**config.mk**
```make
export PLATFORM = ihp-sg13g2
export DESIGN_NAME = icon_bcast_buffer
export DESIGN_NICKNAME = d
export VERILOG_FILES = /design/src/rtl/pkg_dtypes.sv /design/src/rtl/icon_bcast_ring.sv /design/src/rtl/icon_bcast_buffer.sv
export SDC_FILE = /design/constraint.sdc
export NUM_CORES = 1
export LEC_CHECK = 0
export BUFFER_PORTS_ARGS = -buffer_cell sg13g2_buf_2
export CAP_MARGIN = 10
export CORE_MARGIN = 20
export CORE_UTILIZATION = 24
export CTS_BUF_LIST = sg13g2_buf_8 sg13g2_buf_16
export CTS_CLUSTER_DIAMETER = 100
export DETAILED_ROUTE_END_ITERATION = 10
export RECOVER_POWER = 50
export SYNTH_ARGS = -nofsm -noshare
export SYNTH_HDL_FRONTEND = slang
export SYNTH_HIERARCHICAL = 1
export SYNTH_SLANG_ARGS = --single-unit
```
**constraint.sdc**
```tcl
create_clock -name i_clk -period 2.2 [get_ports i_clk]
set_clock_uncertainty 0.2 [all_clocks]
set_input_delay 0.44 -clock i_clk [delete_from_list [all_inputs] [get_ports i_clk]]
set_output_delay 0.44 -clock i_clk [all_outputs]
set_load 0.02 [all_outputs]
```
**src/rtl/pkg_dtypes.sv**
```systemverilog
`default_nettype none
// ============================================================================
//  Package     : pkg_dtypes
//  Description : Shared exec-unit / interconnect data types, including the
//                entry layout of the icon result-broadcast buffer.
//  Revision    : 1.0 - initial release
// ============================================================================
package pkg_dtypes;

    // Number of icon interfaces (exec units) on the interconnect
    localparam int TOT_NUM_ICON_INTERFACES = 2;

    typedef logic [7:0]  type_exec_unit_addr;
    typedef logic [31:0] type_exec_unit_data;

    // Exec-unit receivers plus the store buffer and the mxreg receivers
    localparam int ICON_BCAST_NUM_RECEIVERS = TOT_NUM_ICON_INTERFACES + 2;

    typedef struct packed {
        type_exec_unit_addr                    src_addr;
        type_exec_unit_data                    data;
        logic [ICON_BCAST_NUM_RECEIVERS-1:0]   receivers;
    } type_icon_bcast_entry;

endpackage
`default_nettype wire

```
**src/rtl/icon_bcast_ring.sv**
```systemverilog
`default_nettype none
// ============================================================================
//  Module      : icon_bcast_ring
//  Description : DEPTH-entry circular storage for the broadcast buffer.
//                Holds packed entries, read/write pointers that wrap at
//                DEPTH-1 (DEPTH need not be a power of two) and an
//                occupancy counter. Push/pop qualification is the caller's.
//  Revision    : 1.0 - initial release
// ============================================================================
module icon_bcast_ring #(
    parameter int DEPTH   = 4,
    parameter int CNT_W   = $clog2(DEPTH + 1),
    parameter int ENTRY_W = 44
) (
    input  logic                clk,
    input  logic                rst,
    input  logic                flush,
    input  logic                push,
    input  logic                pop,
    input  logic [ENTRY_W-1:0]  push_entry,
    output logic [ENTRY_W-1:0]  head_entry,
    output logic [CNT_W-1:0]    count,
    output logic                empty,
    output logic                full
);
    import pkg_dtypes::*;

    localparam int PTR_W = $clog2(DEPTH);
    localparam logic [PTR_W-1:0] c_last = PTR_W'(DEPTH - 1);

    logic [ENTRY_W-1:0] mem [DEPTH];
    logic [PTR_W-1:0]   wr_ptr;
    logic [PTR_W-1:0]   rd_ptr;

    assign head_entry = mem[rd_ptr];
    assign empty      = (count == '0);
    assign full       = (count == CNT_W'(DEPTH));

    // Entry storage: written at wr_ptr on every accepted push
    always_ff @(posedge clk) begin
        if (push) begin
            mem[wr_ptr] <= push_entry;
        end
    end

    // Pointer and occupancy update; flush behaves like reset on the state
    always_ff @(posedge clk) begin
        if (rst || flush) begin
            wr_ptr <= '0;
            rd_ptr <= '0;
            count  <= '0;
        end else begin
            if (push) begin
                wr_ptr <= (wr_ptr == c_last) ? '0 : wr_ptr + PTR_W'(1);
            end
            if (pop) begin
                rd_ptr <= (rd_ptr == c_last) ? '0 : rd_ptr + PTR_W'(1);
            end
            case ({push, pop})
                2'b10:   count <= count + CNT_W'(1);
                2'b01:   count <= count - CNT_W'(1);
                default: count <= count;
            endcase
        end
    end

endmodule
`default_nettype wire

```
**src/rtl/icon_bcast_buffer.sv**
```systemverilog
`default_nettype none
// ============================================================================
//  Module      : icon_bcast_buffer
//  Description : Result-broadcast buffer between an exec unit ALU and the
//                interconnect. Queues results with a receiver list, presents
//                the head as a broadcast channel, accumulates per-receiver
//                success over any number of cycles and retires the head once
//                every targeted receiver has taken it.
//  Options     : ICON_BCAST_BUFFER_BYPASS_EN - zero-latency path from the
//                push inputs to the channel when the buffer is empty.
//  Revision    : 1.0 - initial release
// ============================================================================
module icon_bcast_buffer
    import pkg_dtypes::*;
#(
    parameter int DEPTH         = 4,
    parameter int NUM_RECEIVERS = pkg_dtypes::TOT_NUM_ICON_INTERFACES + 2,
    parameter int CNT_W         = $clog2(DEPTH + 1)
) (
    input  logic                              i_clk,
    input  logic                              i_reset,
    input  logic                              i_flush,
    input  logic                              i_push_valid,
    output logic                              o_push_ready,
    input  logic [$bits(type_exec_unit_addr)-1:0] i_push_addr,
    input  logic [$bits(type_exec_unit_data)-1:0] i_push_data,
    input  logic [NUM_RECEIVERS-1:0]          i_push_receivers,
    output logic                              o_ch_valid,
    output logic [$bits(type_exec_unit_addr)-1:0] o_ch_src_addr,
    output logic [$bits(type_exec_unit_data)-1:0] o_ch_data,
    output logic [NUM_RECEIVERS-1:0]          o_ch_pending,
    input  logic [NUM_RECEIVERS-1:0]          i_ch_success,
    output logic                              o_retire,
    output logic [CNT_W-1:0]                  o_count,
    output logic                              o_empty,
    output logic                              o_full
);

    localparam int ADDR_W  = $bits(type_exec_unit_addr);
    localparam int DATA_W  = $bits(type_exec_unit_data);
    localparam int ENTRY_W = ADDR_W + DATA_W + NUM_RECEIVERS;

    logic [ENTRY_W-1:0]       head_entry;
    logic [ADDR_W-1:0]        head_addr;
    logic [DATA_W-1:0]        head_data;
    logic [NUM_RECEIVERS-1:0] head_rcv;
    logic [NUM_RECEIVERS-1:0] cur_rcv;
    logic [NUM_RECEIVERS-1:0] acc_mask;
    logic                     empty;
    logic                     full;
    logic                     push_fire;
    logic                     bypass;
    logic                     ch_valid;
    logic                     done;
    logic                     ring_push;
    logic                     ring_pop;

    assign {head_addr, head_data, head_rcv} = head_entry;

    // No pass-through when full: a same-cycle retire does not free a slot
    assign o_push_ready = !full && !i_flush;
    assign push_fire    = i_push_valid && o_push_ready && !i_reset;

`ifdef ICON_BCAST_BUFFER_BYPASS_EN
    assign bypass = empty && push_fire;
`else
    assign bypass = 1'b0;
`endif

    assign ch_valid = !empty || bypass;

    // Channel source select: push inputs when bypassing, else the ring head
    always_comb begin
        o_ch_src_addr = '0;
        o_ch_data     = '0;
        cur_rcv       = '0;
        if (bypass) begin
            o_ch_src_addr = i_push_addr;
            o_ch_data     = i_push_data;
            cur_rcv       = i_push_receivers;
        end else if (!empty) begin
            o_ch_src_addr = head_addr;
            o_ch_data     = head_data;
            cur_rcv       = head_rcv;
        end
    end

    // acc_mask is always zero while empty, so bypass needs no special case
    assign o_ch_valid   = ch_valid;
    assign o_ch_pending = cur_rcv & ~acc_mask;
    assign done         = ch_valid && ((o_ch_pending & ~i_ch_success) == '0);
    assign o_retire     = done && !i_flush && !i_reset;

    // A fully-acknowledged bypassed entry never enters the ring
    assign ring_push = push_fire && !(bypass && done);
    assign ring_pop  = o_retire && !bypass;

    // Accumulate successes of still-pending receivers; clear on retire
    always_ff @(posedge i_clk) begin
        if (i_reset || i_flush) begin
            acc_mask <= '0;
        end else if (done) begin
            acc_mask <= '0;
        end else begin
            acc_mask <= acc_mask | (i_ch_success & o_ch_pending);
        end
    end

    icon_bcast_ring #(
        .DEPTH   (DEPTH),
        .CNT_W   (CNT_W),
        .ENTRY_W (ENTRY_W)
    ) u_ring (
        .clk        (i_clk),
        .rst        (i_reset),
        .flush      (i_flush),
        .push       (ring_push),
        .pop        (ring_pop),
        .push_entry ({i_push_addr, i_push_data, i_push_receivers}),
        .head_entry (head_entry),
        .count      (o_count),
        .empty      (empty),
        .full       (full)
    );

    assign o_empty = empty;
    assign o_full  = full;

endmodule
`default_nettype wire

```
==> results.md, run 1 <==
Outcome:
- The run finished, with violations left.
- The checks that failed: max-fanout violations.

Timing:
- Setup total negative slack on the finished layout was measured at 0 ns.
- The number of max-fanout violations in the final report was 1.
- The final worst setup slack is about 0.093 ns.
- For the pin with the worst max-slew slack, the measured transition is roughly 0.25 ns.
- The count of pins over their slew limit is 0.
- The clock period minus worst slack is around 2.1 ns.
- The achievable clock frequency is about 470 MHz.
- Setup repair after global routing could not meet its margin everywhere.
- After layout, the worst path uses between 90% and 100% of the clock period.
- In this run the tightest slew margin relative to its limit is 90.2%.
- Setup violations remaining at the end of the flow were counted as 0.
- The hold violation count in the final report is 0.

Clock network:
- CTS saw about 190 sinks.
- The number of buffers created by CTS is 49.
- The clock tree from TritonCTS is done.
- The number of levels the H-tree was split into is 5.
- The count of hold buffers inserted by post-cts repair is 0.
- The register clock-pin slew on the reported worst setup and hold paths is 0.03 ns.
- The clock root buffer master is sg13g2_buf_8.
- The clock passes through at most 3 buffers.
- At the later pin of the worst-skew pair, clock insertion delay measures between 0.3 and 0.4 ns.

Global route:
- The first global-routing pass estimated about 43 mm of wire.
- The number of global-route vias before repair is approximately 6k.
- For this run the aggregate overflow at the end of global routing stands at 0.
- The largest net degree at the start of global routing is 17.
- For this run, the total global-route usage over all layers was measured as 4.19%.
- The initial antenna violation count came to 0.

Yosys:
- The netlist uses 31 different library cells.
- The area of the mapped netlist is roughly 0.016 sq mm.
- The mean cell area of the mapped netlist is between 20 and 30 sq um.
- Sorting the synthesized cells by area gives the leading types as sg13g2_dfrbpq_1 (57%), sg13g2_mux2_1 (20%), sg13g2_mux4_1 (10%), sg13g2_buf_16 (4.7%), sg13g2_nor2b_1 (2.6%).
- The Yosys step of the flow raised 4 warnings.
- The register bit total from synthesis is 189.
- The share of Yosys cell area claimed by the top area cell type is a little under three fifths.
- Of the synthesized area, sequential elements account for between 50% and 60%.
- The cell type with the largest total area after synthesis is sg13g2_dfrbpq_1.
- The number of instances in the synthesized netlist is between 500 and 600.

Critical path:
- Of all nets on the critical path, the largest fanout is 6.
- The stage delay of the slowest cell on the critical path is between 0.2 and 0.25 ns.
- STA puts the critical path data required time at 1.56 ns.
- The cell seen most often among critical-path stages is sg13g2_buf_2.
- Traced cell by cell, the critical path runs through buf_2 > mux4_1 > nand2b_1 > nor3_1 > nor4_2 > and2_2 > buf_2.
- STA puts the critical path data arrival time at 1.47 ns.
- The worst setup path is captured at a primary output.
- The worst setup path is of the reg -> out kind.
- The library cell contributing the largest single delay on the critical path is sg13g2_dfrbpq_2.
- The startpoint type of the worst setup path is a flop.

Cells and area:
- The final core area utilization is roughly 30%.
- The final layout net count is roughly 970.
- The antenna diode count is 0.
- After routing the design area is a little under 0.02 sq mm.
- The signed area change from the synthesized netlist to the final layout is 20.6%.
- The layout cell share with drive strength beyond 1 is 21.8%.

Drt:
- The via density per instance is around 5.4.
- The Metal4 wirelength from detailed routing is approximately 26 um.
- The detailed-route wire length is approximately 28 mm.
- Summed over all nets, wire length on Metal3 after detailed routing comes to ~14 mm.
- Once detail routing completed, the nets flagged for antenna violations numbered 0.
- The violation count after the first detailed-route iteration is approximately 140.
- The DRC violation count after routing is 0.
- The total number of vias is about 5k.
- The first-pass iteration count of the detailed router is 4.
- Dividing the detail-routed wire length by the instance count gives 30.5 um.
- The post-route Metal2 wirelength is approximately 14 mm.

Power:
- The internal power contribution is between 7 and 8 mW.
- For this design the ratio of total power to cell area is 450 mW/mm^2.
- The clock share of power is a little under two fifths.
- The maximum VDD drop is approximately 4.3 mV.
- Summed over all cells, the static leakage comes to 3080 nW.
- The part of the total power dissipated in combinational logic is a little over 6%.
- Summed over all nets, the switching power comes to roughly 1.3 mW.
- The share of total power in sequential cells is a little under three fifths.
- The switching part of the total power is 15.2%.
- The total power after layout is slightly below 9 mW.

Run:
- The reported max-cap violation count is 0.

Place:
- The port buffer count is between 100 and 150.
- The placement-stage cell area is around 0.018 sq mm.
- The global placer's final weighted congestion is approximately 0.48.
- The half-perimeter wire length after detailed placement is 21.2 mm.
- The post-place setup slack is 0.166 ns.

Floorplanning:
- The number of top-level design ports is around 100.
- The die width is 300 um.
- The initial core utilization is between 20% and 30%.
- The die covers 0.0902 sq mm.
- The tap cell count is 0.
- The placeable core region is 0.0669 sq mm.
- The number of rows created at floorplan is 68.
- The floorplan step set the die height to ~300 um.

Worst hold path:
- The min-delay analysis places its worst path in the category in -> reg.
## power by group through the flow
| stage | sequential [mW] | combinational, mW | clock, mW |
|---|---|---|---|
| 3_5_place_dp | 5.09 | 0.534 | 0 |
| 2_1_floorplan | 5.06 | 0.428 | 0 |
| 5_1_grt | 5.06 | 0.585 | 3.47 |
| 3_3_place_gp | 5.08 | 0.527 | 0 |
| 4_1_cts | 5.05 | 0.541 | 3.32 |
| 6_report | 5.05 | 0.537 | 3.24 |
## cells in the mapped netlist
cell               n
sg13g2_nor4_2      1
sg13g2_nor2b_1    46
sg13g2_mux2_1    179
sg13g2_buf_2       6
sg13g2_buf_16     17
sg13g2_nor2_2      1
sg13g2_a22oi_1     1
sg13g2_nand2_2     1
sg13g2_a21oi_1     4
sg13g2_nor2_1     17
sg13g2_nand2b_1    4
sg13g2_and2_1      5
sg13g2_nor3_1      4
sg13g2_buf_1       5
sg13g2_xnor2_1     3
sg13g2_or2_1       1
sg13g2_buf_8       9
sg13g2_buf_4       1
sg13g2_nor3_2      1
sg13g2_inv_8       1
sg13g2_nand3_1     1
sg13g2_nand2_1     1
sg13g2_xor2_1      3
sg13g2_dfrbpq_1  189
sg13g2_nor4_1      5
sg13g2_nand3b_1    1
sg13g2_tiehi       2
sg13g2_mux4_1     44
sg13g2_inv_1       1
sg13g2_inv_2       1
sg13g2_o21ai_1     1
## state kept, by name (all words and copies together) (netlist names), named ones only
register and count:
acc_mask 4, u_ring/rd_ptr 2, u_ring/mem 176, u_ring/count 3, u_ring/wr_ptr 2
## layout by cell type, fill, tap and decap left out, drive strengths merged, types with 3 or more instances in the layout
cell      n
mux2    179
a21oi     4
and2      5
mux4     44
nor4      6
nand2b    4
dfrbpq  189
buf     210
nor3      5
xnor2     3
tiehi   189
nor2     18
xor2      3
inv       6
nor2b    46
## final cells by class
class	instances	area, sq um
Fill cell	4311	47200
Sequential cell	189	9260
Multi-Input combinational cell	324	5890
Timing Repair Buffer	161	1560
Clock buffer	49	1500
Tie cell	189	1370
Inverter	3	30.8
Clock inverter	3	16.3
## kinds of logic after synthesis
| logic type | after synthesis | share of synthesized area (%) |
|---|---|---|
| multiplexers | 223 | 30.3 |
| other | 2 | 0.0892 |
| AO/OA/AOI/OAI | 6 | 0.345 |
| XOR/XNOR | 6 | 0.535 |
| flip-flops | 189 | 56.9 |
| AND/OR/NAND/NOR | 89 | 4.98 |
| buffers and inverters | 41 | 6.88 |
## what timing repair did
action | 4_1_cts | 5_1_grt
resized for setup | 17 | 9
pin swaps | 1 | 2
endpoints found under the setup margin | 33 | 29
setup buffers | 1 | 3
## metrics by stage
stage / instances / hold slack, ns
2_1_floorplan: 743 / 0.0643
3_3_place_gp: 862 / 0.0793
3_5_place_dp: 862 / 0.0882
4_1_cts: 915 / 0.0190
5_1_grt: 918 / 0.00429
6_report: 918 / 0.0575
## layer usage
metal	up-vias	share of wire, %	global-route usage, %
Metal1	2747	-	-
Metal2	2243	51	9.40
Metal3	4	49	7.52
Metal5	-	0	0
Metal4	0	0.093	0
## critical path, delay by kind of cell, from the launching register on
| family | cells | cell delay, ns |
|---|---|---|
| simple gates | 4 | 0.40 |
| buf+inv | 2 | 0.21 |
| mux | 1 | 0.23 |
| flops | 1 | 0.24 |
## final timing paths
check | start | to | slack (ns) | depth (start not counted)
max | flop | o_retire | 0.09 | 7
min | i_reset | acc_mask[2]$_SDFF_PP0_ | 0.06 | 2
max reg2reg | flop | u_ring/count[2]$_SDFFE_PP0P_ | 0.30 | 11
min reg2reg | acc_mask[3]$_SDFF_PP0_ | acc_mask[3]$_SDFF_PP0_ | 0.10 | 2
No activity file was read; power rests on OpenSTA's default activity.
==> run 2, diff against run 1 <==
- ABC_AREA: default -> 1
==> results.md, run 2 <==
Outcome:
- Result of the run: finished, violations left (unchanged).
- Failing checks: max-fanout violations (unchanged).

Yosys:
- The share of Yosys cell area claimed by the top area cell type is 55.5% (was 56.9%).
- The sequential fraction of the synthesis area is 55.5% (was 56.9%).
- The cell type with the largest total area after synthesis is sg13g2_dfrbpq_1 (unchanged).
- The mean cell area of the mapped netlist is 16.5 sq um (was 29.3 sq um).
- The number of distinct library cell variants in the gate-level netlist after synthesis is 27 (was 31).
- The area of the mapped netlist is 0.0167 sq mm (was 0.0163 sq mm).
- Top cells by area in the synthesized netlist: sg13g2_dfrbpq_1 (56%), sg13g2_nand2_1 (10%), sg13g2_a21oi_1 (7.6%), sg13g2_o21ai_1 (7.2%), sg13g2_a22oi_1 (2.9%) (was sg13g2_dfrbpq_1 (57%), sg13g2_mux2_1 (20%), sg13g2_mux4_1 (10%), sg13g2_buf_16 (4.7%), sg13g2_nor2b_1 (2.6%)).
- The primary flip-flop cell chosen by synthesis mapping is sg13g2_dfrbpq_1 (unchanged).
- The most used standard cell by instance count after synthesis is sg13g2_nand2_1 (was sg13g2_dfrbpq_1).
- Leading cell types by count after synthesis: sg13g2_nand2_1 (229), sg13g2_dfrbpq_1 (189), sg13g2_a21oi_1 (140) (was sg13g2_dfrbpq_1 (189), sg13g2_mux2_1 (179), sg13g2_nor2b_1 (46)).
- The number of instances in the synthesized netlist is 1008 (was 556).
- The register bit total from synthesis is 189 (unchanged).
- The Yosys warning count is 4 (unchanged).

Timing:
- The aggregate negative setup slack is 0 ns (unchanged).
- The worst slew slack as a fraction of its limit is 91.0% (was 90.2%).
- RSZ-0062 raised after global routing: true (unchanged).
- The achievable clock frequency is 482 MHz (was 475 MHz).
- The count of endpoints failing setup in the final report is 0 (unchanged).
- The clock period minus worst slack is 2.07 ns (was 2.11 ns).
- The final worst-path cycle share is 94.3% (was 95.8%).
- The number of max-fanout violations in the final report came to 1 (unchanged).
- The worst-margin pin slew is 0.226 ns (was 0.246 ns).
- The hold violation count in the final report is 0 (unchanged).
- The minimum hold slack is 0.0758 ns (was 0.0575 ns).
- The count of pins over their slew limit was 0 (unchanged).

Cells and area:
- The most flop-heavy register was u_ring/mem (unchanged).
- The number of fillers in the final layout is 4627 (was 4311).
- Leading registers by flop count: u_ring/mem x176, acc_mask x4, u_ring/count x3 (unchanged).
- The signed area change from the synthesized netlist to the final layout is 23.4% (was 20.6%).
- Most frequent cells in the layout: sg13g2_nand2_1 (230), sg13g2_tiehi (189), sg13g2_dfrbpq_1 (185) (was sg13g2_tiehi (189), sg13g2_dfrbpq_1 (188), sg13g2_mux2_1 (179)).
- The antenna diode count is 0 (unchanged).
- The flip-flop count of the largest register after layout is 176 (unchanged).
- The final core area utilization came to 30.0% (was 29.4%).
- The final layout net count was 1452 (was 969).
- The layout cell share with drive strength beyond 1 is 17.1% (was 21.8%).
- The most frequent standard cell in the layout excluding fill and tap cells was sg13g2_nand2_1 (was sg13g2_tiehi).
- The number of non-filler instances in the completed layout is 1401 (was 918).
- The area of all placed cells without fillers is 0.0206 sq mm (was 0.0196 sq mm).

Power:
- The maximum VDD drop is 6.50 mV (was 4.32 mV).
- The static leakage power is 3090 nW (was 3080 nW).
- The cell area power density was 428 mW/mm^2 (was 450 mW/mm^2).

Clock network:
- The clock sink count is 189 (unchanged).
- The maximum clock path buffer count came to 3 (unchanged).
- The clock root buffer master is sg13g2_buf_8 (unchanged).
- The number of levels the H-tree was split into is 5 (unchanged).
- The count of hold buffers inserted by post-cts repair was 0 (unchanged).
- The clock insertion delay at the later pin of the skew report is 0.38 ns (about the same).
- The number of buffers created by CTS is 49 (unchanged).
- The clock tree from TritonCTS was done (unchanged).
- The register clock-pin slew on the reported worst setup and hold paths is 0.03 ns (about the same).

Drt:
- The DRC violation count after routing is 0 (unchanged).
- The via density per instance was 5.38 (was 5.44).
- The detailed-route wire length came to 33.5 mm (was 28.0 mm).
- The violation count after the first detailed-route iteration is 314 (was 143).
- The remaining antenna violation count after routing was 0 (unchanged).
- The wire length per cell came to 23.9 um (was 30.5 um).
- The first-pass iteration count of the detailed router is 4 (unchanged).
- The total number of vias is 7543 (was 4994).

Critical path:
- The category of the critical setup timing path was reg -> out (unchanged).
- In this run the critical register-to-register path is launched from u_ring/count[0]$_SDFFE_PP0P_.
- The startpoint type of the worst setup path was a flop (unchanged).
- The kind of capture point of the worst setup path is a primary output (unchanged).
- The worst flop-to-flop path endpoint is u_ring/mem[3][22]$_DFFE_PP_ (was u_ring/count[2]$_SDFFE_PP0P_).
- The worst path required time is 1.56 ns (about the same).
- The signal arrival time at the worst endpoint came to 1.43 ns (was 1.47 ns).
- The top fanout value on the critical path was 8 (was 6).
- The minimum setup slack among reg-to-reg paths is 0.40 ns (was 0.30 ns).
- The cell depth of the worst flop-to-flop path came to 11 (unchanged).

Place:
- The global placer's final weighted congestion is 0.516 (was 0.480).
- The number of placed cells counting well taps is 1339 (was 862).
- The half-perimeter wire length after detailed placement came to 26.1 mm (was 21.2 mm).
- The placement-stage cell area came to 0.0187 sq mm (was 0.0180 sq mm).
- The port buffer count is 103 (unchanged).

Global route:
- The first-pass GRT wire length is 51.7 mm (was 42.6 mm).
- The global route total overflow came to 0 (unchanged).
- The overall routing resource usage is 4.79% (was 4.19%).
- The number of global-route vias before repair was 7852 (was 5875).
- The largest net degree at the start of global routing is 17 (unchanged).
- The initial antenna violation count is 0 (unchanged).

Worst hold path:
- The worst hold path class is in -> reg (unchanged).
- The end point of the most critical hold path is acc_mask[3]$_SDFF_PP0_ (was acc_mask[2]$_SDFF_PP0_).
- The start point of the worst hold path is i_ch_success[3] (was i_reset).
- The cell depth of the worst hold path is 3 (was 2).

Floorplanning:
- The number of top-level design ports is 104 (unchanged).
- The tap cell count came to 0 (unchanged).
- The placeable core region is 0.0686 sq mm (was 0.0669 sq mm).
- The die width is 304 um (was 300 um).
- The die footprint is 0.0921 sq mm (was 0.0902 sq mm).
- The number of rows created at floorplan is 69 (was 68).
- The y dimension of the die is 304 um (was 300 um).
- The initial core utilization was 24.3% (about the same).

Run:
- The reported max-cap violation count is 0 (unchanged).
## run 2: worst max-delay path, stage by stage (launching register included)
cell	delay, ns
sg13g2_dfrbpq_2	0.20
sg13g2_inv_4	0.04
sg13g2_buf_4	0.12
sg13g2_buf_8	0.09
sg13g2_buf_8	0.08
sg13g2_buf_1	0.10
sg13g2_nand2_1	0.07
sg13g2_a22oi_1	0.10
sg13g2_nor2b_2	0.14
sg13g2_buf_2	0.11
## run 2: logic make-up after synthesis
kind of cell              synth area share, %
and+or+nand+nor                          16.8
AOI/OAI and AO/OA                        17.8
DFF                                      55.5
buffers and inverters                    9.55
xor gates and xnor gates                0.174
other                                  0.0871
## run 2: worst max-delay path by stage
stage                     cells after the start                      endpoint
final                                         9                 o_ch_data[24]
after global routing                          9                      o_retire
after CTS                                     8                  o_ch_data[5]
after detailed placement                      8                  o_ch_data[5]
after global placement                        7                 o_ch_data[25]
after floorplan                              13  u_ring/count[0]$_SDFFE_PP0P_
## run 2: layout make-up
cell class | instances | area [sq um] | share of cell area [%]
Clock buffer | 49 | 1500 | 7.31
Tie cell | 189 | 1370 | 6.67
Multi-Input combinational cell | 678 | 5850 | 28.4
Timing Repair Buffer | 229 | 2200 | 10.7
Clock inverter | 3 | 16.3 | 0.0794
Inverter | 64 | 367 | 1.78
Sequential cell | 189 | 9270 | 45.1
## run 2: report_power, final
| group | switching [mW] | total [mW] | internal [mW] |
|---|---|---|---|
| sequential | 0.0758 | 5.03 | 4.96 |
| clock | 1.08 | 3.25 | 2.16 |
| combinational | 0.285 | 0.526 | 0.240 |
## run 2: timing repair
action | CTS | global route
pin swaps | 0 | 3
setup buffers | 0 | 10
cloned | 0 | 0
endpoints found under the setup margin | 43 | 43
endpoints found under the hold margin | 0 | 0
gates resized for setup | 34 | 34
## run 2: stage by stage
stage / worst slack (ns) / power (mW)
2_1_floorplan: 0.0444 / 5.42
3_3_place_gp: 0.193 / 5.57
3_5_place_dp: 0.165 / 5.58
4_1_cts: 0.000691 / 8.85
5_1_grt: -0.0168 / 9.09
6_report: 0.126 / 8.81
## run 2: layer usage
layer / wire, um / vias to the layer above / GRT usage (%)
Metal5: 0 / - / 0
Metal1: - / 4072 / -
Metal2: 17800 / 3362 / 11.3
Metal4: 529 / 0 / 0
Metal3: 15200 / 109 / 8.12
==> run 3, diff against run 2 <==
- CAP_MARGIN: 10 -> default
- CELL_PAD_IN_SITES_DETAIL_PLACEMENT: default -> 0
- CELL_PAD_IN_SITES_GLOBAL_PLACEMENT: default -> 1
- PLACE_DENSITY_LB_ADDON: default -> 0.1
==> results.md, run 3 (same netlist as run 2, synthesis figures left out) <==
Clock network:
- The number of levels the H-tree was split into is 5 (unchanged).
- The number of buffers created by CTS is 49 (unchanged).
- The clock root buffer master is sg13g2_buf_8 (unchanged).
- The clock tree from TritonCTS was done (unchanged).
- The register clock-pin slew on the reported worst setup and hold paths is 0.03 ns (about the same).
- The clock insertion delay at the later pin of the skew report is 0.38 ns (about the same).
- The count of hold buffers inserted by post-cts repair is 0 (unchanged).
- The clock sink count is 189 (unchanged).
- The maximum clock path buffer count came to 3 (unchanged).

Global route:
- The overall routing resource usage is 5.15% (was 4.79%).
- The largest net degree at the start of global routing came to 17 (unchanged).
- The initial antenna violation count is 0 (unchanged).
- The first-pass GRT wire length was 54.2 mm (was 51.7 mm).
- The global route total overflow is 0 (unchanged).
- The number of global-route vias before repair is 7871 (was 7852).

Worst hold path:
- The start point of the worst hold path is u_ring/mem[2][33]$_DFFE_PP_ (was i_ch_success[3]).
- The worst hold path class is reg -> reg (was in -> reg).
- The cell depth of the worst hold path is 2 (was 3).

Floorplanning:
- The tap cell count was 0 (unchanged).
- The y dimension of the die is 304 um (unchanged).
- The number of top-level design ports is 104 (unchanged).
- The die footprint is 0.0921 sq mm (unchanged).
- The initial core utilization is 24.3% (unchanged).
- The placeable core region is 0.0686 sq mm (unchanged).
- The die width was 304 um (unchanged).
- The number of rows created at floorplan is 69 (unchanged).

Cells and area:
- The final layout net count is 1453 (was 1452).
- The most frequent standard cell in the layout excluding fill and tap cells is sg13g2_nand2_1 (unchanged).
- The signed area change from the synthesized netlist to the final layout came to 23.5% (was 23.4%).
- The layout cell share with drive strength beyond 1 is 18.2% (was 17.1%).
- Leading registers by flop count: u_ring/mem x176, acc_mask x4, u_ring/count x3 (unchanged).
- The number of fillers in the final layout came to 4715 (was 4627).
- The flip-flop count of the largest register after layout is 176 (unchanged).
- The most flop-heavy register was u_ring/mem (unchanged).
- The area of all placed cells without fillers is 0.0206 sq mm (about the same).
- The number of non-filler instances in the completed layout was 1402 (was 1401).
- Most frequent cells in the layout: sg13g2_nand2_1 (229), sg13g2_tiehi (189), sg13g2_dfrbpq_1 (187) (was sg13g2_nand2_1 (230), sg13g2_tiehi (189), sg13g2_dfrbpq_1 (185)).
- The antenna diode count is 0 (unchanged).

Place:
- The global placer's final weighted congestion was 0.511 (was 0.516).
- The number of placed cells counting well taps is 1339 (unchanged).
- The half-perimeter wire length after detailed placement is 27.5 mm (was 26.1 mm).
- The placement-stage cell area is 0.0188 sq mm (was 0.0187 sq mm).
- The port buffer count is 103 (unchanged).

Critical path:
- The cell depth of the worst flop-to-flop path is 11 (unchanged).
- The minimum setup slack among reg-to-reg paths is 0.36 ns (was 0.40 ns).
- The signal arrival time at the worst endpoint came to 1.39 ns (was 1.43 ns).
- The worst flop-to-flop path endpoint is u_ring/mem[1][43]$_DFFE_PP_ (was u_ring/mem[3][22]$_DFFE_PP_).
- The capturing instance or port of the critical path is o_ch_data[15] (was o_ch_data[24]).
- The category of the critical setup timing path is reg -> out (unchanged).
- The kind of capture point of the worst setup path is a primary output (unchanged).
- The startpoint type of the worst setup path was a flop (unchanged).
- The top fanout value on the critical path is 8 (unchanged).
- The launching point of the worst reg2reg path is u_ring/count[1]$_SDFFE_PP0P_ (was u_ring/count[0]$_SDFFE_PP0P_).
- The worst path required time is 1.56 ns (about the same).

Outcome:
- Failing checks: max-fanout violations (unchanged).
- Result of the run: finished, violations left (unchanged).

Timing:
- The worst-margin pin slew is 0.254 ns (was 0.226 ns).
- The hold violation count in the final report is 0 (unchanged).
- The clock period minus worst slack came to 2.03 ns (was 2.07 ns).
- The count of endpoints failing setup in the final report is 0 (unchanged).
- RSZ-0062 raised after global routing: true (unchanged).
- The number of max-fanout violations in the final report is 1 (unchanged).
- The achievable clock frequency is 492 MHz (was 482 MHz).
- The final worst-path cycle share is 92.4% (was 94.3%).
- The worst slew slack as a fraction of its limit is 89.9% (was 91.0%).
- The count of pins over their slew limit is 0 (unchanged).

Drt:
- The violation count after the first detailed-route iteration is 237 (was 314).
- The via density per instance is 5.17 (was 5.38).
- The DRC violation count after routing is 0 (unchanged).
- The remaining antenna violation count after routing is 0 (unchanged).
- The wire length per cell was 25.3 um (was 23.9 um).
- The total number of vias is 7253 (was 7543).
- The detailed-route wire length came to 35.5 mm (was 33.5 mm).
- The first-pass iteration count of the detailed router was 4 (unchanged).

Run:
- The reported max-cap violation count is 0 (unchanged).

Power:
- The cell area power density is 429 mW/mm^2 (was 428 mW/mm^2).
- The maximum VDD drop is 4.24 mV (was 6.50 mV).
- The static leakage power is 3080 nW (was 3090 nW).
## run 3: changes by cell type in the layout (fill, tap and decap cells not counted), moves of 2 or more
cell             delta
sg13g2_buf_8        -3
sg13g2_dfrbpq_1     +2
sg13g2_inv_2        +4
sg13g2_nor2b_1      +8
sg13g2_inv_1        -4
sg13g2_nor2b_2      -8
sg13g2_dfrbpq_2     -2
sg13g2_buf_2       +15
sg13g2_buf_4        +8
sg13g2_buf_1       -19
## run 3: metrics by stage
step | hold WS [ns] | setup TNS [ns] | utilization, % | total power, mW | worst slack (ns)
final | 0.0868 | 0 | 30.0 | 8.83 | 0.168
after global placement | 0.0778 | 0 | 27.4 | 5.59 | 0.172
after detailed placement | 0.0807 | -0.378 | 27.4 | 5.59 | -0.0473
after floorplan | 0.0669 | 0 | - | 5.42 | 0.0444
after global routing | 0.0604 | -0.0141 | 30.0 | 9.16 | -0.0132
after CTS | 0.0607 | 0 | 29.8 | 8.92 | 0.00575
## run 3: timing repair
action                     4_1_cts  5_1_grt
gates resized for setup         33       30
pin swaps                        2        6
setup buffers                    3        8
setup endpoints to repair       44       43
## run 3: worst max-delay path, cell delays in order (launching register included)
cell,delay (ns)
sg13g2_dfrbpq_1,0.20
sg13g2_buf_4,0.14
sg13g2_buf_4,0.14
sg13g2_buf_1,0.16
sg13g2_a21oi_1,0.07
sg13g2_a22oi_1,0.10
sg13g2_nor2b_1,0.12
sg13g2_buf_2,0.10
## run 3: worst min-delay path by stage
| stage | endpoint | slack [ns] |
|---|---|---|
| floorplan | u_ring/mem[2][0]$_DFFE_PP_ | 0.07 |
| global placement | u_ring/mem[1][16]$_DFFE_PP_ | 0.08 |
| detailed placement | u_ring/mem[0][27]$_DFFE_PP_ | 0.08 |
| CTS | u_ring/mem[2][15]$_DFFE_PP_ | 0.06 |
| global route | u_ring/mem[2][15]$_DFFE_PP_ | 0.06 |
| finish | u_ring/mem[2][33]$_DFFE_PP_ | 0.09 |
## run 3: final cells by class
class	count	area [sq um]	share of cell area [%]
multi-input combinational	678	5830	28.3
sequential	189	9260	45.0
clock buffer	49	1500	7.30
tie	189	1370	6.66
clock inverter	3	16.3	0.0793
timing repair buffer	230	2240	10.9
inverter	64	374	1.81
## run 3: report_power, final
group          internal [mW]  switching (mW)  total [mW]
sequential              4.96          0.0764        5.03
combinational          0.234           0.283       0.517
clock                   2.16            1.11        3.28
## run 3: routing by layer
| layer | share of wire, % | GRT usage (%) | wire length [um] |
|---|---|---|---|
| Metal5 | 0.020 | 0 | 7 |
| Metal4 | 0.19 | 0 | 67 |
| Metal3 | 47 | 9.04 | 16700 |
| Metal2 | 53 | 11.8 | 18700 |
